This run uses the ASAP7 PDK with modified .lib files. The gates' delay, capacitance and power values were changed, so the results differ from those of the original ASAP7. The other PDK files (.lef, .gds, wire RC) are unchanged.

[config.mk]
export PLATFORM = asap7
export DESIGN_NAME = async_fifo_packet_reader
export DESIGN_NICKNAME = d
export VERILOG_FILES = /design/src/rtl/async_fifo_pkg.sv /design/src/rtl/async_fifo_skid_buffer.sv /design/src/rtl/async_fifo_packet_reader.sv
export SDC_FILE = /design/constraint.sdc
export NUM_CORES = 1
export LEC_CHECK = 0
export BUFFER_PORTS_ARGS = -buffer_cell BUFx2_ASAP7_75t_R
export CORE_MARGIN = 0.75
export CORE_UTILIZATION = 57
export CORNER = TC
export CTS_CLUSTER_DIAMETER = 20
export CTS_CLUSTER_SIZE = 10
export DETAILED_ROUTE_END_ITERATION = 10
export GPL_TIMING_DRIVEN = 1
export PLACE_DENSITY = 0.91
export SLEW_MARGIN = 20
export SYNTH_ARGS = -nofsm -noshare
export SYNTH_HDL_FRONTEND = slang
export SYNTH_SLANG_ARGS = --single-unit
export TC_NLDM_LIB_FILES = /design/modified/asap7sc7p5t_AO_RVT_TT_nldm_211120.lib /design/modified/asap7sc7p5t_INVBUF_RVT_TT_nldm_220122.lib /design/modified/asap7sc7p5t_OA_RVT_TT_nldm_211120.lib /design/modified/asap7sc7p5t_SIMPLE_RVT_TT_nldm_211120.lib /design/modified/asap7sc7p5t_SEQ_RVT_TT_nldm_220123.lib
[constraint.sdc]
# times in ps, capacitances in fF
create_clock -name rd_clk -period 252 [get_ports rd_clk]
set_clock_uncertainty 20 [all_clocks]
set_input_delay 12.6 -clock rd_clk [delete_from_list [all_inputs] [get_ports rd_clk]]
set_output_delay 12.6 -clock rd_clk [all_outputs]
set_load 1 [all_outputs]
[src/rtl/async_fifo_pkg.sv]
// Shared types and constants for the async FIFO read-side packet reader.
package async_fifo_pkg;

  localparam int LEN_WIDTH          = 8;
  localparam int PKT_COUNT_WIDTH    = 16;
  localparam int DEFAULT_DATA_WIDTH = 8;

  typedef enum logic {
    ST_HDR,
    ST_PAYLOAD
  } rd_state_e;

  // Output-buffer entry at the default data width; wider builds supply their own entry type.
  typedef struct packed {
    logic [DEFAULT_DATA_WIDTH-1:0] data;
    logic                          last;
  } buf_entry_t;

endpackage

[src/rtl/async_fifo_skid_buffer.sv]
// Two-entry output buffer of {data, last}: head register drives the stream, tail absorbs backpressure.
module async_fifo_skid_buffer
  import async_fifo_pkg::*;
#(
  parameter type entry_t = buf_entry_t
) (
  input  logic       clk,
  input  logic       reset,
  input  logic       push,
  input  entry_t     push_entry,
  input  logic       pop,
  output entry_t     head,
  output logic [1:0] occ
);

  entry_t     head_q, head_d;
  entry_t     tail_q, tail_d;
  logic [1:0] occ_q, occ_d;
  logic [1:0] land_idx;
  logic       do_push;
  logic       do_pop;

  assign do_pop   = pop && (occ_q != 2'd0);
  assign do_push  = push && ((occ_q != 2'd2) || do_pop);
  assign land_idx = occ_q - 2'(do_pop);

  always_comb begin
    // NOTE: every variable gets a default first so no branch leaves it unassigned and infers a latch.
    head_d = head_q;
    tail_d = tail_q;
    occ_d  = occ_q + 2'(do_push) - 2'(do_pop);
    if (do_pop) begin
      head_d = tail_q;
    end
    if (do_push) begin
      if (land_idx == 2'd0) begin
        head_d = push_entry;
      end else begin
        tail_d = push_entry;
      end
    end
  end

  // NOTE: non-blocking assignments so every flop samples the pre-edge value of its neighbours.
  always_ff @(posedge clk) begin
    if (reset) begin
      // NOTE: the storage is reset too (only two entries) so the stream data reads 0 out of reset.
      head_q <= '0;
      tail_q <= '0;
      occ_q  <= 2'd0;
    end else begin
      head_q <= head_d;
      tail_q <= tail_d;
      occ_q  <= occ_d;
    end
  end

  assign head = head_q;
  assign occ  = occ_q;

endmodule

[src/rtl/async_fifo_packet_reader.sv]
// Read-side packet reader: pops length-prefixed packets from the async FIFO and streams the payload.
// Define ASYNC_FIFO_PKT_STATS_EN to add the 16-bit pkt_count completed-packet counter.
module async_fifo_packet_reader
  import async_fifo_pkg::*;
#(
  parameter int DATA_WIDTH = 8,
  parameter int BUF_DEPTH  = 2
) (
  input  logic                  rd_clk,
  input  logic                  reset,
  input  logic                  empty,
  input  logic [DATA_WIDTH-1:0] read_data,
  output logic                  read_en,
  output logic                  m_valid,
  output logic [DATA_WIDTH-1:0] m_data,
  output logic                  m_last,
  input  logic                  m_ready,
  output logic                  busy
`ifdef ASYNC_FIFO_PKT_STATS_EN
  ,
  output logic [PKT_COUNT_WIDTH-1:0] pkt_count
`endif
);

  typedef struct packed {
    logic [DATA_WIDTH-1:0] data;
    logic                  last;
  } entry_t;

  rd_state_e            state_q, state_d;
  logic [LEN_WIDTH-1:0] len_q, len_d;
  logic                 inflight_q;
  logic [LEN_WIDTH-1:0] hdr_len;
  logic [1:0]           occ;
  logic [2:0]           credit_use;
  logic                 pop;
  logic                 push;
  entry_t               push_entry;
  entry_t               head_entry;

  assign hdr_len = read_data[LEN_WIDTH-1:0];
  assign pop     = m_valid && m_ready;

  // Every issued read holds a slot until it lands; a header frees its slot on arrival.
  assign credit_use = {1'b0, occ} + {2'b00, inflight_q} - {2'b00, pop};
  assign read_en    = !empty && !reset && (credit_use < 3'(BUF_DEPTH));

  // The FSM advances on data arrival (the cycle after read_en), never on the request.
  always_comb begin
    state_d         = state_q;
    len_d           = len_q;
    push            = 1'b0;
    push_entry.data = read_data;
    push_entry.last = 1'b0;
    if (inflight_q) begin
      unique case (state_q)
        ST_HDR: begin
          len_d = hdr_len;
          if (hdr_len != '0) begin
            state_d = ST_PAYLOAD;
          end
        end
        ST_PAYLOAD: begin
          push            = 1'b1;
          push_entry.last = (len_q == LEN_WIDTH'(1));
          len_d           = len_q - LEN_WIDTH'(1);
          if (len_q == LEN_WIDTH'(1)) begin
            state_d = ST_HDR;
          end
        end
        default: state_d = ST_HDR;
      endcase
    end
  end

  always_ff @(posedge rd_clk) begin
    if (reset) begin
      state_q    <= ST_HDR;
      len_q      <= '0;
      inflight_q <= 1'b0;
    end else begin
      state_q    <= state_d;
      len_q      <= len_d;
      inflight_q <= read_en;
    end
  end

  async_fifo_skid_buffer #(
    .entry_t(entry_t)
  ) u_out_buf (
    .clk        (rd_clk),
    .reset      (reset),
    .push       (push),
    .push_entry (push_entry),
    .pop        (pop),
    .head       (head_entry),
    .occ        (occ)
  );

  assign m_valid = (occ != 2'd0);
  assign m_data  = head_entry.data;
  assign m_last  = head_entry.last;
  assign busy    = (state_q == ST_PAYLOAD);

`ifdef ASYNC_FIFO_PKT_STATS_EN
  logic                       zero_hdr;
  logic [1:0]                 pkt_inc;
  logic [PKT_COUNT_WIDTH-1:0] pkt_count_q;

  // A last-beat pop and a zero-length header can complete two packets in one cycle.
  assign zero_hdr = inflight_q && (state_q == ST_HDR) && (hdr_len == '0);
  assign pkt_inc  = {1'b0, pop && m_last} + {1'b0, zero_hdr};

  always_ff @(posedge rd_clk) begin
    if (reset) begin
      pkt_count_q <= '0;
    end else begin
      pkt_count_q <= pkt_count_q + PKT_COUNT_WIDTH'(pkt_inc);
    end
  end

  assign pkt_count = pkt_count_q;
`endif

endmodule

[asap7_excerpts/config.mk]
# Some lines of asap7/config.mk
# The design's config.mk overrides what is set with ?=.
export DONT_USE_CELLS          = *x1p*_ASAP7* *xp*_ASAP7*
export DONT_USE_CELLS          += SDF* ICG*
export PLACE_DENSITY ?= 0.60
export MIN_ROUTING_LAYER       ?= M2
export MIN_CLK_ROUTING_LAYER   ?= M4
export MAX_ROUTING_LAYER       ?= M7
[asap7_excerpts/tech.lef]
# Some lines of asap7/lef/asap7_tech_1x_201209.lef
LAYER M2
  TYPE ROUTING ;
  DIRECTION HORIZONTAL ;
  WIDTH 0.018 ;
  PITCH 0.045 0.036 ;
END M2
LAYER M3
  TYPE ROUTING ;
  DIRECTION VERTICAL ;
  PITCH 0.036 ;
  WIDTH 0.018 ;
END M3
LAYER M4
  TYPE ROUTING ;
  DIRECTION HORIZONTAL ;
  PITCH 0.048 ;
  WIDTH 0.024 ;
END M4
LAYER M5
  TYPE ROUTING ;
  DIRECTION VERTICAL ;
  PITCH 0.048 ;
  WIDTH 0.024 ;
END M5
LAYER M6
  TYPE ROUTING ;
  DIRECTION HORIZONTAL ;
  PITCH 0.064 ;
  WIDTH 0.032 ;
END M6
LAYER M7
  TYPE ROUTING ;
  DIRECTION VERTICAL ;
  PITCH 0.064 ;
  WIDTH 0.032 ;
  TYPE ROUTING ;
  DIRECTION VERTICAL ;
END M7
# Some lines of asap7/lef/asap7sc7p5t_28_R_1x_220121a.lef
SITE asap7sc7p5t
  CLASS CORE ;
  SIZE 0.054 BY 0.270 ;
END asap7sc7p5t
[asap7_excerpts/setRC.tcl]
# Some lines of asap7/setRC.tcl
# Resistance in kohm and capacitance in fF, per um of wire. Final timing uses extracted values instead.
set_layer_rc -layer M2 -resistance 4.62311E-02 -capacitance 1.84542E-01
set_layer_rc -layer M3 -resistance 3.63251E-02 -capacitance 1.53955E-01
set_layer_rc -layer M4 -resistance 2.03083E-02 -capacitance 1.89434E-01
set_layer_rc -layer M5 -resistance 1.93005E-02 -capacitance 1.71593E-01
set_layer_rc -layer M6 -resistance 1.18619E-02 -capacitance 1.76146E-01
set_layer_rc -layer M7 -resistance 1.25311E-02 -capacitance 1.47030E-01
set_wire_rc -signal -resistance 3.23151E-02 -capacitance 1.73323E-01
set_wire_rc -clock -resistance 5.13971E-02 -capacitance 1.44549E-01
[asap7_excerpts/modified/cells.lib]
/* modified .lib: these are not the original PDK's values */
/* Excerpt of the modified library that the flow read. It holds, for a selection of cell families,
   the type with the most total area after synthesis of run 1. It also covers part of the worst
   setup path after synthesis of run 1. Delay tables are given for some arcs of that path, cut to
   the rows and columns near its slews and loads. Of an arc's conditions, only those that set its
   delay on the path are kept. The other tables are samples, cut to their first index points. All
   files have the units and conditions of the first. Other cells, attributes and tables are omitted.
   */
/* /design/modified/asap7sc7p5t_AO_RVT_TT_nldm_211120.lib (modified) */
library (asap7sc7p5t_AO_RVT_TT_nldm_211120) {
  delay_model : table_lookup;
  capacitive_load_unit (1,ff);
  leakage_power_unit : "1pW";
  time_unit : "1ps";
  voltage_unit : "1V";
  nom_voltage : 0.7;
  lu_table_template (delay_template_7x7_x1) {
    variable_1 : input_net_transition;
    variable_2 : total_output_net_capacitance;
  }
  power_lut_template (power_template_7x7_x1) {
    variable_1 : input_transition_time;
    variable_2 : total_output_net_capacitance;
  }
  cell (AO211x2_ASAP7_75t_R) {
    area : 0.23328;
    pin (Y) {
      direction : output;
      function : "(A1 * A2) + (B) + (C)";
      timing () {
        related_pin : "B";
        timing_sense : positive_unate;
        timing_type : combinational;
        when : "(A1 * !A2 * !C)";
        cell_fall (delay_template_7x7_x1) {
          index_1 ("10, 20");
          index_2 ("1.44, 2.88");
          values ( \
            "19.7054, 22.4437", \
            "21.6783, 24.4082" \
          );
        }
      }
    }
    pin (A1) {
      direction : input;
      capacitance : 0.877512;
    }
    pin (A2) {
      direction : input;
      capacitance : 0.826818;
    }
    pin (B) {
      direction : input;
      capacitance : 0.79553;
    }
    pin (C) {
      direction : input;
      capacitance : 0.834073;
    }
  }
  cell (AO21x1_ASAP7_75t_R) {
    area : 0.08748;
    leakage_power () {
      value : 69.1598;
    }
    pin (Y) {
      direction : output;
      function : "(A1 * A2) + (B)";
      internal_power () {
        related_pin : "B";
        when : "(!A1 * !A2)";
        rise_power (power_template_7x7_x1) {
          index_1 ("5, 10");
          index_2 ("0.72, 1.44, 2.88");
          values ( \
            "0.135436, 0.140869, 0.145316", \
            "0.129862, 0.134988, 0.139599" \
          );
        }
      }
    }
    pin (A1) {
      direction : input;
      capacitance : 0.539344;
    }
    pin (A2) {
      direction : input;
      capacitance : 0.552919;
    }
    pin (B) {
      direction : input;
      capacitance : 0.553615;
    }
  }
}
/* /design/modified/asap7sc7p5t_INVBUF_RVT_TT_nldm_220122.lib (modified) */
library (asap7sc7p5t_INVBUF_RVT_TT_nldm_211120) {
  lu_table_template (delay_template_7x7_x1) {
    variable_1 : input_net_transition;
    variable_2 : total_output_net_capacitance;
  }
  cell (BUFx12f_ASAP7_75t_R) {
    area : 0.26244;
    pin (Y) {
      direction : output;
      function : "A";
      timing () {
        related_pin : "A";
        timing_sense : positive_unate;
        timing_type : combinational;
        cell_fall (delay_template_7x7_x1) {
          index_1 ("5, 10, 20");
          index_2 ("5.76, 11.52, 23.04");
          values ( \
            "15.2779, 17.4968, 21.1981", \
            "17.0341, 19.259, 22.9786", \
            "20.3251, 22.5419, 26.2357" \
          );
        }
      }
    }
    pin (A) {
      direction : input;
      capacitance : 2.67088;
    }
  }
  cell (BUFx2_ASAP7_75t_R) {
    area : 0.0729;
    leakage_power () {
      value : 73.67;
    }
    pin (Y) {
      direction : output;
      function : "A";
    }
    pin (A) {
      direction : input;
      capacitance : 0.609078;
    }
  }
  cell (BUFx6f_ASAP7_75t_R) {
    area : 0.1458;
    pin (Y) {
      direction : output;
      function : "A";
      timing () {
        related_pin : "A";
        timing_sense : positive_unate;
        timing_type : combinational;
        cell_fall (delay_template_7x7_x1) {
          index_1 ("10, 20");
          index_2 ("5.76, 11.52");
          values ( \
            "18.74, 22.2814", \
            "22.0702, 25.6119" \
          );
        }
      }
    }
    pin (A) {
      direction : input;
      capacitance : 1.37127;
    }
  }
  cell (INVx1_ASAP7_75t_R) {
    area : 0.04374;
    leakage_power () {
      value : 20.4635;
    }
    pin (Y) {
      direction : output;
      function : "!A";
      timing () {
        related_pin : "A";
        timing_sense : negative_unate;
        timing_type : combinational;
        cell_rise (delay_template_7x7_x1) {
          index_1 ("5, 10, 20");
          index_2 ("0.72, 1.44");
          values ( \
            "6.00922, 8.56189", \
            "7.56844, 10.1058", \
            "10.0861, 13.2837" \
          );
        }
      }
    }
    pin (A) {
      direction : input;
      capacitance : 0.60133;
    }
  }
}
/* /design/modified/asap7sc7p5t_OA_RVT_TT_nldm_211120.lib (modified) */
library (asap7sc7p5t_OA_RVT_TT_nldm_211120) {
  lu_table_template (delay_template_7x7_x1) {
    variable_1 : input_net_transition;
    variable_2 : total_output_net_capacitance;
  }
  cell (OA211x2_ASAP7_75t_R) {
    area : 0.11664;
    leakage_power () {
      value : 69.7162;
    }
    pin (Y) {
      direction : output;
      function : "(A1 * B * C) + (A2 * B * C)";
      timing () {
        related_pin : "A2";
        timing_sense : positive_unate;
        timing_type : combinational;
        cell_fall (delay_template_7x7_x1) {
          index_1 ("5, 10, 20");
          index_2 ("1.44, 2.88, 5.76");
          values ( \
            "36.607, 41.2127, 48.5879", \
            "38.1489, 42.7409, 50.1012", \
            "41.5205, 46.1073, 53.477" \
          );
        }
      }
    }
    pin (A1) {
      direction : input;
      capacitance : 0.546663;
    }
    pin (A2) {
      direction : input;
      capacitance : 0.578937;
    }
    pin (B) {
      direction : input;
      capacitance : 0.441069;
    }
    pin (C) {
      direction : input;
      capacitance : 0.452988;
    }
  }
}
/* /design/modified/asap7sc7p5t_SIMPLE_RVT_TT_nldm_211120.lib (modified) */
library (asap7sc7p5t_SIMPLE_RVT_TT_nldm_211120) {
  lu_table_template (delay_template_7x7_x1) {
    variable_1 : input_net_transition;
    variable_2 : total_output_net_capacitance;
  }
  power_lut_template (power_template_7x7_x1) {
    variable_1 : input_transition_time;
    variable_2 : total_output_net_capacitance;
  }
  cell (AND3x1_ASAP7_75t_R) {
    area : 0.08748;
    leakage_power () {
      value : 74.5624;
    }
    pin (Y) {
      direction : output;
      function : "(A * B * C)";
      timing () {
        related_pin : "A";
        timing_sense : positive_unate;
        timing_type : combinational;
        cell_rise (delay_template_7x7_x1) {
          index_1 ("5, 10, 20");
          index_2 ("0.72, 1.44, 2.88");
          values ( \
            "14.6751, 17.2094, 21.5433", \
            "15.5433, 18.1092, 22.3934", \
            "17.4636, 19.9557, 24.2821" \
          );
        }
      }
    }
    pin (A) {
      direction : input;
      capacitance : 0.642833;
    }
    pin (B) {
      direction : input;
      capacitance : 0.602786;
    }
    pin (C) {
      direction : input;
      capacitance : 0.601996;
    }
  }
  cell (NAND2x1_ASAP7_75t_R) {
    area : 0.08748;
    leakage_power () {
      value : 35.5818;
    }
    pin (Y) {
      direction : output;
      function : "(!A) + (!B)";
      timing () {
        related_pin : "A";
        timing_sense : negative_unate;
        timing_type : combinational;
        cell_rise (delay_template_7x7_x1) {
          index_1 ("5, 10");
          index_2 ("0.72, 1.44, 2.88");
          values ( \
            "6.64134, 8.53843, 12.2386", \
            "7.7392, 9.69856, 13.3864" \
          );
        }
      }
      internal_power () {
        related_pin : "B";
        rise_power (power_template_7x7_x1) {
          index_1 ("5, 10");
          index_2 ("0.72, 1.44");
          values ( \
            "0.341255, 0.35483", \
            "0.32783, 0.338466" \
          );
        }
      }
    }
    pin (A) {
      direction : input;
      capacitance : 1.01989;
    }
    pin (B) {
      direction : input;
      capacitance : 1.02004;
    }
  }
  cell (NOR2x1_ASAP7_75t_R) {
    area : 0.08748;
    leakage_power () {
      value : 39.3901;
    }
    pin (Y) {
      direction : output;
      function : "(!A * !B)";
      timing () {
        related_pin : "A";
        timing_sense : negative_unate;
        timing_type : combinational;
        cell_rise (delay_template_7x7_x1) {
          index_1 ("5, 10, 20");
          index_2 ("0.72, 1.44");
          values ( \
            "8.83134, 11.501", \
            "10.2621, 12.9529", \
            "12.5337, 15.5278" \
          );
        }
      }
    }
    pin (A) {
      direction : input;
      capacitance : 1.02139;
    }
    pin (B) {
      direction : input;
      capacitance : 1.03752;
    }
  }
  cell (OR2x2_ASAP7_75t_R) {
    area : 0.08748;
    pin (Y) {
      direction : output;
      function : "(A) + (B)";
      timing () {
        related_pin : "A";
        timing_sense : positive_unate;
        timing_type : combinational;
        cell_fall (delay_template_7x7_x1) {
          index_1 ("10, 20");
          index_2 ("1.44, 2.88");
          values ( \
            "23.1865, 26.4046", \
            "25.6332, 28.8533" \
          );
        }
      }
    }
    pin (A) {
      direction : input;
      capacitance : 0.50165;
    }
    pin (B) {
      direction : input;
      capacitance : 0.515556;
    }
  }
  cell (OR3x1_ASAP7_75t_R) {
    area : 0.08748;
    leakage_power () {
      value : 71.1263;
    }
    pin (Y) {
      direction : output;
      function : "(A) + (B) + (C)";
    }
    pin (A) {
      direction : input;
      capacitance : 0.585594;
    }
    pin (B) {
      direction : input;
      capacitance : 0.547531;
    }
    pin (C) {
      direction : input;
      capacitance : 0.547815;
    }
  }
  cell (XNOR2x2_ASAP7_75t_R) {
    area : 0.16038;
    leakage_power () {
      value : 87.5187;
    }
    pin (Y) {
      direction : output;
      function : "(A * B) + (!A * !B)";
      timing () {
        related_pin : "A";
        timing_sense : positive_unate;
        timing_type : combinational;
        when : "B";
        cell_rise (delay_template_7x7_x1) {
          index_1 ("5, 10, 20");
          index_2 ("1.44, 2.88");
          values ( \
            "22.791, 26.6373", \
            "23.9926, 27.8385", \
            "26.3324, 30.1655" \
          );
        }
      }
    }
    pin (A) {
      direction : input;
      capacitance : 1.23527;
    }
    pin (B) {
      direction : input;
      capacitance : 1.19424;
    }
  }
}
/* /design/modified/asap7sc7p5t_SEQ_RVT_TT_nldm_220123.lib (modified) */
library (asap7sc7p5t_SEQ_RVT_TT_nldm_220123) {
  lu_table_template (delay_template_7x7) {
    variable_1 : input_net_transition;
    variable_2 : total_output_net_capacitance;
  }
  power_lut_template (passive_power_template_7x1) {
    variable_1 : input_transition_time;
  }
  cell (DFFHQNx1_ASAP7_75t_R) {
    area : 0.2916;
    leakage_power () {
      value : 78.1106;
    }
    pin (QN) {
      direction : output;
      function : "IQN";
      timing () {
        related_pin : "CLK";
        timing_sense : non_unate;
        timing_type : rising_edge;
        cell_fall (delay_template_7x7) {
          index_1 ("5, 10");
          index_2 ("0.72, 1.44, 2.88");
          values ( \
            "28.1458, 31.39, 36.5458", \
            "29.2239, 32.4672, 37.6235" \
          );
        }
      }
    }
    pin (CLK) {
      direction : input;
      capacitance : 0.621904;
      internal_power () {
        when : "(!D * !QN)";
        fall_power (passive_power_template_7x1) {
          index_1 ("5, 10");
          values ( \
            "1.02143, 1.01532" \
          );
        }
      }
    }
    pin (D) {
      direction : input;
      capacitance : 0.732057;
    }
    ff (IQN,IQNN) {
      clocked_on : "CLK";
      next_state : "!D";
    }
  }
}
Results with the modified .lib:
# Cells and area after synthesis of run 1, for the excerpt's cell types
synth_cell_usage:
  columns: ["cell_type", "n", "area_um2"]
  rows:
  - ["DFFHQNx1", 30, 8.748]
  - ["NAND2x1", 23, 2.012]
  - ["AO21x1", 20, 1.750]
  - ["BUFx2", 18, 1.312]
  - ["OA211x2", 11, 1.283]
  - ["INVx1", 20, 0.875]
  - ["AND3x1", 9, 0.787]
  - ["BUFx12f", 2, 0.525]
  - ["NOR2x1", 5, 0.437]
  - ["BUFx6f", 2, 0.292]
  - ["OR3x1", 3, 0.262]
  - ["AO211x2", 1, 0.233]
  - ["OR2x2", 2, 0.175]
  - ["XNOR2x2", 1, 0.160]
  - ["other types (13)", 45, 5.074]
  - ["total", 192, 23.926]

# Slew, load and delay along the worst setup path after synthesis of run 1
# OpenSTA, ideal clock, no wires.
synth_launch:
  kind: "register -> register"
  launch_clock_arrival_ps: 0.0
synth_path_arcs:
  columns: ["cell_type", "arc", "edges", "input_slew_ps", "fanout", "load_cap_fF", "arc_delay_ps", "out_arrival_ps"]
  rows:
  - ["DFFHQNx1", "CLK -> QN", "rise -> fall", 0.0, 1, 1.37, 30.0, 30.0]
  - ["BUFx6f", "A -> Y", "fall -> fall", 15.1, 9, 6.18, 20.7, 50.7]
  - ["OR2x2", "A -> Y", "fall -> fall", 11.1, 4, 2.47, 25.8, 76.5]
  - ["AO211x2", "B -> Y", "fall -> fall", 13.8, 1, 2.67, 22.8, 99.2]
  - ["BUFx12f", "A -> Y", "fall -> fall", 11.8, 9, 10.83, 19.6, 118.8]
  - ["BUFx12f", "A -> Y", "fall -> fall", 11.1, 10, 6.25, 17.6, 136.4]
  - ["OA211x2", "A2 -> Y", "fall -> fall", 8.3, 1, 0.73, 35.4, 171.8]
synth_capture:
  t_arrival_ps: 171.8
  required_ps: 227.4
  slack_ps: 55.6

Results with the modified .lib:
==> summary.md, run 1 <==
| Metric | Value |
|---|---|
| Via count | `about 1900` |
| Buf/Inv on CP | `1` |
| R2R Path Start | `inflight_q` |
| Post-DRT Antenna Nets | `0` |
| Seq/Total Area, Yosys | `0.366` |
| CP cell instances | `OA21x2 > AO21x1 > AND3x1 > BUFx2` |
| PwrDens | `between 15000 and 20000 nW/µm²` |
| Setup crit start kind | `flop` |
| # rows | `23` |
| Status | `finished, final reports clean` |
| Core Area | `between 30 and 40 µm²` |
| Root Driver | `BUFx2` |
| Worst slew pin tran | `between 100 and 150 ps` |
| Port Buffers | `23` |
| Final min period | `221 ps` |
| Worst skew pair latency | `between 50 and 60 ps` |
| Power Internal | `roughly 0.33 mW` |
| CTS Hold Bufs | `30` |
| Sink Count | `30` |
| RSZ-0062 raised after global routing | `no` |
| Pre-CTS WS | `43.2 ps` |
| # resized after CTS | `0` |
| Yosys cell types | `27` |
| Share of layout cells above drive strength 1 | `0.399` |
| Avg Cell Area, Syn | `around 0.12 µm²` |
| Vias in the first global route | `1674` |
| Reg2reg end | `len_q[0]` |
| Final #Nets | `around 240` |
| Flop pwr share | `0.642` |
| Worst Path Max Fanout | `10` |
| Fmax | `between 4 and 5 GHz` |
| CTS H-tree lvls | `2` |
| Crit-path slowest cell | `DFFHQNx1` |
| Yosys reg bits | `30` |
| Ys Warns | `1` |
| Reg clk slew, reported paths | `~32 ps` |
| Hold/Removal Path Class | `in -> reg` |
| Leakage | `about 12 nW` |
| Peak VDD IR | `4590 µV` |
| GP Congestion | `0.496` |
| Vias per Instance | `between 6 and 7` |
| Slew margin rel. | `0.687` |
| Ant. Diodes | `0` |
| Worst Reg-to-Reg Cells | `3` |
| Pin count of the biggest net entering global routing | `19` |
| First drt pass iteration count | `4` |
| Overall routed net length | `453 µm` |
| CTS tree | `built` |
| Die area | `approximately 64 µm²` |
| Logic gate share of total power | `0.144` |
| Clk pwr share | `0.213` |
| Utilization after layout | `0.695` |
| Post-CTS setup buffers | `0` |
| Sw frac | `0.218` |
| Global-route wire length before repair | `~740 µm` |
| IO Pins | `24` |
| Area delta synth->final | `16.0%` |
| Final period util | `0.876` |
| Hold depth | `3` |
| CTS Buf Count | `5` |
| Commonest non-fill, non-tap cell in the layout | `BUFx2` |
| Crit. End Element | `output pin` |
| Largest stage delay, worst path | `54 ps` |
| Residual DRC count | `0` |
| Initial core utilization | `0.600` |
| Crit Path Class | `reg -> out` |
| Switching power | `between 0.09 and 0.1 mW` |
| Final setup viols | `0` |
| Clock buffer depth | `2` |
| Synth Cell Area | `~24 µm²` |
| Fin Setup TNS | `0 ps` |
| GRT Util Overall | `0.0966` |
| Hold EP | `u_out_buf.tail_q[4]` |
| # fillers | `212` |
| Die width | `approximately 8 µm` |
| Count of final hold-check violations | `0` |
| Chip Height | `around 8.0 µm` |
| GR Overflow Total | `0` |
| Max-cap violation count | `0` |
| CP arrival | `around 190 ps` |
| Syn Inst Count | `around 190` |
| Setup ws final | `31.3 ps` |
| Most frequent cells in the layout | `BUFx2 (60), DFFHQNx1 (30), NAND2x1 (23), INVx1 (20), AO21x1 (20)` |
| DR WL/cell | `1.62 µm` |
| Min-delay src | `read_data[3]` |
| Slew Viols, Final | `0` |
| Synth Net Count | `~200` |
| CP top delay family | `flip-flops` |
| WP data required | `219 ps` |
| Reg2reg setup slack | `43 ps` |
| DRT iter0 DRCs | `37` |
| Final HPWL from detailed placement | `~290 µm` |
## cells in the mapped netlist, drive strengths merged
cell,number,area share
AND2,7,0.026
AND3,9,0.033
AND4,4,0.017
AO21,20,0.073
AO211,1,0.0098
AO22,1,0.0055
AO32,14,0.068
AOI21,2,0.0098
AOI211,4,0.029
BUF,23,0.093
DFFHQN,30,0.37
INV,21,0.039
NAND2,23,0.084
NOR2,5,0.018
OA21,6,0.026
OA211,11,0.054
OAI21,2,0.0098
OAI22,1,0.0061
OR2,2,0.0073
OR3,3,0.011
OR4,1,0.0043
OR5,1,0.0049
XNOR2,1,0.0067
## layer usage
metal | vias up | routed length [µm] | global-route usage
M1 | 744 | - | -
M5 | 0 | 16 | 0.0341
M3 | 134 | 222 | 0.189
M6 | 0 | 0 | 0
M7 | - | 0 | 0
M4 | 29 | 54 | 0.0262
M2 | 961 | 159 | 0.221
## power groups by stage
stage / logic, mW / clock network (mW) / registers [mW]
6_report: 0.0603 / 0.0890 / 0.268
5_1_grt: 0.0627 / 0.0953 / 0.268
4_1_cts: 0.0592 / 0.0893 / 0.268
3_5_place_dp: 0.0513 / 0 / 0.279
3_3_place_gp: 0.0509 / 0 / 0.279
2_1_floorplan: 0.0466 / 0 / 0.278
## registers in the layout (all words and copies together), names as in the netlist
| signal | count |
|---|---|
| u_out_buf.head | 9 |
| inflight_q | 1 |
| len_q | 8 |
| u_out_buf.tail_q | 9 |
| busy | 1 |
| u_out_buf.occ | 2 |
## kinds of logic (layout without fill, tap and decap cells)
group,count (synthesis),after routing,synth area share
XOR/XNOR,1,1,0.00670
AO/OA/AOI/OAI,62,62,0.291
flip-flops,30,30,0.366
AND/OR/NAND/NOR,55,55,0.205
buffers and inverters,44,85,0.132
## tightest hold or removal path, cell delays in order
cell     delay (ps)
BUFx2            14
BUFx2            19
OA211x2          37
## layout make-up
type                    count  area, µm²  area share
multi-input cells         118       12.0       0.434
flip-flops and latches     30       8.75       0.315
repair buffers             56       4.10       0.148
well taps                  46       1.34      0.0483
inverters                  21      0.933      0.0336
clock buffers               6      0.467      0.0168
clock inverters             2      0.131     0.00473
## metrics by stage
stage / hold WS [ps] / instances / cell area [µm²] / power [mW]
after floorplan: -0.339 / 192 / 23.9 / 0.324
after global placement: 15.5 / 239 / 24.8 / 0.330
after detailed placement: 15.2 / 239 / 24.8 / 0.330
after CTS: 0.157 / 277 / 27.6 / 0.416
after global routing: 0.0287 / 279 / 27.7 / 0.426
final: 1.98 / 279 / 27.7 / 0.417
## worst max path at each step
stage                     start             endpoint  slack, ps  cells past startpoint
6_report       u_out_buf.occ[1]              read_en         31                      4
5_1_grt        u_out_buf.occ[1]              read_en         24                      4
4_1_cts        u_out_buf.occ[1]              read_en         31                      4
3_5_place_dp         inflight_q             len_q[0]         43                      3
3_3_place_gp         inflight_q             len_q[0]         47                      3
2_1_floorplan        inflight_q  u_out_buf.tail_q[2]         56                      6
No activity file was read; power rests on OpenSTA's default activity.
==> run 2: changes to the inputs <==
--- a/config.mk
+++ b/config.mk
@@ -5,15 +5,15 @@
 export SDC_FILE = /design/constraint.sdc
 export NUM_CORES = 1
 export LEC_CHECK = 0
-export BUFFER_PORTS_ARGS = -buffer_cell BUFx2_ASAP7_75t_R
 export CORE_MARGIN = 0.75
-export CORE_UTILIZATION = 57
+export CORE_UTILIZATION = 60
 export CORNER = TC
 export CTS_CLUSTER_DIAMETER = 20
 export CTS_CLUSTER_SIZE = 10
 export DETAILED_ROUTE_END_ITERATION = 10
+export DONT_BUFFER_PORTS = 1
 export GPL_TIMING_DRIVEN = 1
-export PLACE_DENSITY = 0.91
+export PLACE_DENSITY = 0.89
 export SLEW_MARGIN = 20
 export SYNTH_ARGS = -nofsm -noshare
 export SYNTH_HDL_FRONTEND = slang
Results with the modified .lib:
==> run 2 against run 1 <==
Clock power barely moved; sequential power barely moved; highest routed layer unchanged; sequential cell count did not move; total power rose by 0.13%; critical path type is now reg -> reg; worst setup slack improved by 1.2 ps; final cell count fell by 1.1%.
==> summary.md, run 2 (synthesis gave the netlist of run 1 again) <==
| Metric | Value |
|---|---|
| Status | `finished, final reports clean` |
| Initial core utilization | `0.615 (+0.0155)` |
| CP arrival | `242 ps (+54 ps)` |
| Final #Nets | `241 (-1.2%)` |
| Final min period | `219 ps (-1.23 ps)` |
| Buf/Inv on CP | `1 (unchanged)` |
| Power Internal | `0.326 mW (about the same)` |
| Global-route wire length before repair | `824 µm (+12%)` |
| Final period util | `0.871 (-0.00487)` |
| Leakage | `11.6 nW (-1.9%)` |
| Crit Path Class | `reg -> reg` |
| Pre-CTS WS | `48.6 ps (+5.45 ps)` |
| CP cell instances | `NOR2x1 > OR3x1 > OA211x2 > AOI211x1 > BUFx2` |
| WP data required | `275 ps (+55 ps)` |
| Post-DRT Antenna Nets | `0 (unchanged)` |
| Clock buffer depth | `2 (unchanged)` |
| Sw frac | `0.219 (+0.00157)` |
| CTS Buf Count | `5 (unchanged)` |
| Reg clk slew, reported paths | `32 ps (about the same)` |
| # resized after CTS | `0 (unchanged)` |
| Setup crit start kind | `flop` |
| Vias in the first global route | `1756 (+4.9%)` |
| Die width | `7.81 µm (-2.1%)` |
| Logic gate share of total power | `0.143 (about the same)` |
| Register area | `8.75 µm² (unchanged)` |
| RSZ-0062 raised after global routing | `no` |
| Core Area | `38.9 µm² (-2.5%)` |
| Commonest non-fill, non-tap cell in the layout | `BUFx2` |
| Share of layout cells above drive strength 1 | `0.391 (-0.00784)` |
| Pin count of the biggest net entering global routing | `19 (unchanged)` |
| Area delta synth->final | `15.1%` |
| Residual DRC count | `0 (unchanged)` |
| Final setup viols | `0 (unchanged)` |
| CTS H-tree lvls | `2 (unchanged)` |
| Crit. End Element | `flop` |
| # rows | `23 (unchanged)` |
| Largest stage delay, worst path | `53 ps (about the same)` |
| IO Pins | `24 (unchanged)` |
| Worst Path Max Fanout | `9 (-1)` |
| Fin Setup TNS | `0 ps (unchanged)` |
| GRT Util Overall | `0.112 (+0.0159)` |
| Slew Viols, Final | `0 (unchanged)` |
| Switching power | `0.0916 mW (+0.85%)` |
| Clk pwr share | `0.214 (about the same)` |
| Crit-path slowest cell | `DFFHQNx1` |
| Hold/Removal Path Class | `in -> reg` |
| Flop pwr share | `0.643 (about the same)` |
| GR Overflow Total | `0 (unchanged)` |
| Final HPWL from detailed placement | `313 µm (+8.6%)` |
| Max-cap violation count | `0 (unchanged)` |
| Slew margin rel. | `0.694 (+0.00698)` |
| Worst skew pair latency | `50 ps (about the same)` |
| Overall routed net length | `500 µm (+10%)` |
| Multi-input logic area | `12.0 µm² (unchanged)` |
| Fmax | `4.56 GHz (+0.56%)` |
| Sink Count | `30 (unchanged)` |
| Chip Height | `7.81 µm (-2.1%)` |
| Ant. Diodes | `0 (unchanged)` |
| CTS tree | `built` |
| Die area | `61.1 µm² (-4.1%)` |
| CP top delay family | `simple AND/OR/NAND/NOR gates` |
| Port Buffers | `0 (-100%)` |
| DRT iter0 DRCs | `55 (+49%)` |
| First drt pass iteration count | `3 (-1)` |
| Setup ws final | `32.6 ps (+1.23 ps)` |
| Peak VDD IR | `6090 µV (+33%)` |
| DR WL/cell | `1.81 µm (+12%)` |
| Count of final hold-check violations | `0 (unchanged)` |
| # fillers | `186 (-12%)` |
| Worst slew pin tran | `97.9 ps (-2.24 ps)` |
| GP Congestion | `0.520 (+4.8%)` |
| Most frequent cells in the layout | `BUFx2 (56), DFFHQNx1 (30), NAND2x1 (23), INVx1 (20), AO21x1 (20)` |
| Via count | `1903 (+1.9%)` |
| Root Driver | `BUFx2` |
| PwrDens | `15200 nW/µm² (+0.87%)` |
| Vias per Instance | `6.89 (+3.0%)` |
-- run 2: changes by cell type in the layout (fill, tap and decap cells not counted), sizes merged --
cell  delta
BUF      -3
-- run 2: per-stage QoR --
stage	total power [mW]	cells	instance area (µm²)	utilization	hold WS, ps
2_1_floorplan	0.324	192	23.9	-	-0.339
3_3_place_gp	0.320	217	23.2	0.597	-8.13
3_5_place_dp	0.321	217	23.2	0.597	-7.96
4_1_cts	0.417	276	27.5	0.708	2.33
5_1_grt	0.426	276	27.5	0.708	0.579
6_report	0.418	276	27.5	0.708	3.53
-- run 2: per-layer routing --
layer  part of all wire  GRT usage  routed length [µm]  vias up
M2                 0.34      0.242                 172     1009
M6                    0          0                   0        0
M5                0.024     0.0340                  12        0
M7                    0          0                   0        -
M1                    -          -                   -      738
M3                 0.51      0.231                 254      137
M4                 0.12     0.0392                  61       19
-- run 2: area by class of cell --
cell class,count,area share
well taps,46,0.0487
clock buffers,6,0.0169
repair buffers,53,0.141
clock inverters,2,0.00476
inverters,21,0.0339
flip-flops and latches,30,0.318
multi-input cells,118,0.437
-- run 2: power by group through the flow --
stage / combinational (mW) / clock, mW / sequential [mW]
after global routing: 0.0622 / 0.0952 / 0.269
final: 0.0597 / 0.0893 / 0.269
after floorplan: 0.0466 / 0 / 0.278
after global placement: 0.0410 / 0 / 0.279
after CTS: 0.0586 / 0.0895 / 0.269
after detailed placement: 0.0418 / 0 / 0.280
-- run 2: path summary, 6_finish.rpt --
path / end / slack, ps / cells after the start / start
max: u_out_buf.occ[0] / 33 / 5 / inflight_q
min: u_out_buf.tail_q[1] / 4 / 3 / read_data[0]
max reg2reg: u_out_buf.occ[0] / 33 / 5 / inflight_q
min reg2reg: len_q[0] / 28 / 1 / len_q[0]
-- run 2: repair_timing --
action                    CTS  global route
hold endpoints to repair   30             0
hold buffers               51             0
setup buffers               0             0
-- run 2: worst register-to-register path, stage by stage, from the launching register on --
cell and delay (ps):
DFFHQNx1 53, NOR2x1 35, OR3x1 33, OA211x2 42, AOI211x1 12, BUFx2 19
==> run 3: changes to the inputs <==
==> constraint.sdc (replaced) <==
# times in ps, capacitances in fF
create_clock -name rd_clk -period 220 [get_ports rd_clk]
set_clock_uncertainty 20 [all_clocks]
set_input_delay 11 -clock rd_clk [delete_from_list [all_inputs] [get_ports rd_clk]]
set_output_delay 11 -clock rd_clk [all_outputs]
set_load 1 [all_outputs]
Results with the modified .lib:
==> run 3 against run 2 <==
Non-clock buffer count grew 1; die area is the same; global-route usage shrank 0.70 points; final cell count is the same; critical path depth grew 2; total power grew 13%; largest cell class unchanged.
==> summary.md, run 3 (synthesis gave the netlist of run 1 again) <==
| Metric | Value |
|---|---|
| CTS Buf Count | `5 (unchanged)` |
| Most frequent cells in the layout | `BUFx2 (56), DFFHQNx1 (30), NAND2x1 (23), INVx1 (20), AO21x1 (20)` |
| Count of final hold-check violations | `0 (unchanged)` |
| Global-route wire length before repair | `792 µm (-3.9%)` |
| Chip Height | `7.81 µm (unchanged)` |
| Fmax | `4.77 GHz (+4.6%)` |
| Pin count of the biggest net entering global routing | `19 (unchanged)` |
| Slew Viols, Final | `0 (unchanged)` |
| Crit-path slowest cell | `DFFHQNx1` |
| Worst skew pair latency | `51 ps (about the same)` |
| CP arrival | `236 ps (-6 ps)` |
| Crit Path Class | `reg -> reg` |
| Cell repeated most along the worst path | `BUFx2` |
| Core Area | `38.9 µm² (unchanged)` |
| Area delta synth->final | `15.4%` |
| Largest stage delay, worst path | `44 ps (-9 ps)` |
| Ant. Diodes | `0 (unchanged)` |
| Setup crit start kind | `flop` |
| DR WL/cell | `1.71 µm (-5.4%)` |
| Final setup viols | `0 (unchanged)` |
| Port Buffers | `0 (unchanged)` |
| Hold/Removal Path Class | `in -> reg` |
| Overall routed net length | `473 µm (-5.4%)` |
| Final HPWL from detailed placement | `292 µm (-6.5%)` |
| First drt pass iteration count | `3 (unchanged)` |
| GR Overflow Total | `0 (unchanged)` |
| Utilization after layout | `0.710 (+0.00150)` |
| Max-cap violation count | `0 (unchanged)` |
| Final period util | `0.954 (+0.0829)` |
| CTS tree | `built` |
| Fin Setup TNS | `0 ps (unchanged)` |
| Reg clk slew, reported paths | `33 ps (about the same)` |
| Clock buffer depth | `2 (unchanged)` |
| GP Congestion | `0.517 (-0.58%)` |
| Residual DRC count | `0 (unchanged)` |
| Vias per Instance | `6.87 (-0.37%)` |
| Vias in the first global route | `1718 (-2.2%)` |
| DRT iter0 DRCs | `31 (-44%)` |
| Post-DRT Antenna Nets | `0 (unchanged)` |
| WP data required | `246 ps (-29 ps)` |
| Leakage | `11.8 nW (+1.1%)` |
| Die area | `61.1 µm² (unchanged)` |
| Commonest non-fill, non-tap cell in the layout | `BUFx2` |
| Die width | `7.81 µm (unchanged)` |
| Final min period | `210 ps (-9.63 ps)` |
| Initial core utilization | `0.615 (unchanged)` |
| CTS H-tree lvls | `2 (unchanged)` |
| Via count | `1896 (-0.37%)` |
| Worst slew pin tran | `101 ps (+2.73 ps)` |
| CP cell instances | `BUFx3 > INVx1 > BUFx6f > OAI21x1 > BUFx2 > AOI21x1 > BUFx2` |
| Final #Nets | `242 (+0.41%)` |
| # fillers | `178 (-4.3%)` |
| Status | `finished, final reports clean` |
| Slew margin rel. | `0.686 (-0.00853)` |
| Share of layout cells above drive strength 1 | `0.391 (unchanged)` |
| Crit. End Element | `flop` |
| IO Pins | `24 (unchanged)` |
| # rows | `23 (unchanged)` |
| Root Driver | `BUFx2` |
| Worst Path Max Fanout | `6 (-3)` |
| PwrDens | `17100 nW/µm² (+13%)` |
| GRT Util Overall | `0.105 (-0.00699)` |
| RSZ-0062 raised after global routing | `no` |
| Sink Count | `30 (unchanged)` |
| Peak VDD IR | `4950 µV (-19%)` |
run 3: cell types whose count changed in the layout (fill, tap and decap cells not counted):
cell    change
BUFx4       -1
BUFx6f      +1
INVx2       -1
INVx3       +1
run 3: path summary, 6_finish.rpt:
| check | start | to | slack, ps | cells past startpoint |
|---|---|---|---|---|
| max | inflight_q | len_q[2] | 10 | 7 |
| min reg2reg | len_q[7] | len_q[7] | 28 | 2 |
| max reg2reg | inflight_q | len_q[2] | 10 | 7 |
| min | read_data[2] | u_out_buf.tail_q[3] | 3 | 3 |
run 3: area by class of cell:
| class | instances | area, µm² | area share |
|---|---|---|---|
| clock buffer | 5 | 0.365 | 0.0132 |
| clock inverter | 2 | 0.146 | 0.00528 |
| inverter | 21 | 0.933 | 0.0338 |
| multi-input combinational | 118 | 12.0 | 0.436 |
| sequential | 30 | 8.75 | 0.317 |
| tap | 46 | 1.34 | 0.0486 |
| timing repair buffer | 54 | 4.04 | 0.146 |
run 3: metrics by stage:
stage	setup slack, ps	std cells	total power [mW]	hold WS [ps]	instance area, µm²
3_5_place_dp	28.0	218	0.368	-9.81	23.3
3_3_place_gp	29.5	218	0.368	-10.1	23.3
5_1_grt	4.10	276	0.480	0.0839	27.6
4_1_cts	9.08	276	0.470	0.666	27.5
2_1_floorplan	23.6	192	0.372	-1.94	23.9
6_report	10.2	276	0.471	2.93	27.6
run 3: per-layer routing:
metal | wire, µm | vias to the layer above | share of wire | track usage
M5 | 11 | 0 | 0.023 | 0.0325
M7 | 0 | - | 0 | 0
M6 | 0 | 0 | 0 | 0
M3 | 234 | 163 | 0.49 | 0.216
M1 | - | 739 | - | -
M4 | 73 | 16 | 0.15 | 0.0350
M2 | 152 | 978 | 0.32 | 0.228
run 3: power breakdown:
part | leakage [nW] | internal (mW) | switching [mW]
sequential | 2.26 | 0.301 | 0.00573
combinational | 9.25 | 0.0378 | 0.0321
clock | 0.246 | 0.0284 | 0.0664
run 3: timing repair:
action | CTS | global route
setup buffers | 0 | 0
resized for setup | 0 | 1
setup endpoints to repair | 0 | 1
hold buffers | 51 | 0
hold endpoints to repair | 30 | 0
run 3: worst max-delay path: cells and delay by family, from the launching register on:
family | cells | cell delay, ps
compound gates | 2 | 23
flops | 1 | 44
buf+inv | 5 | 116
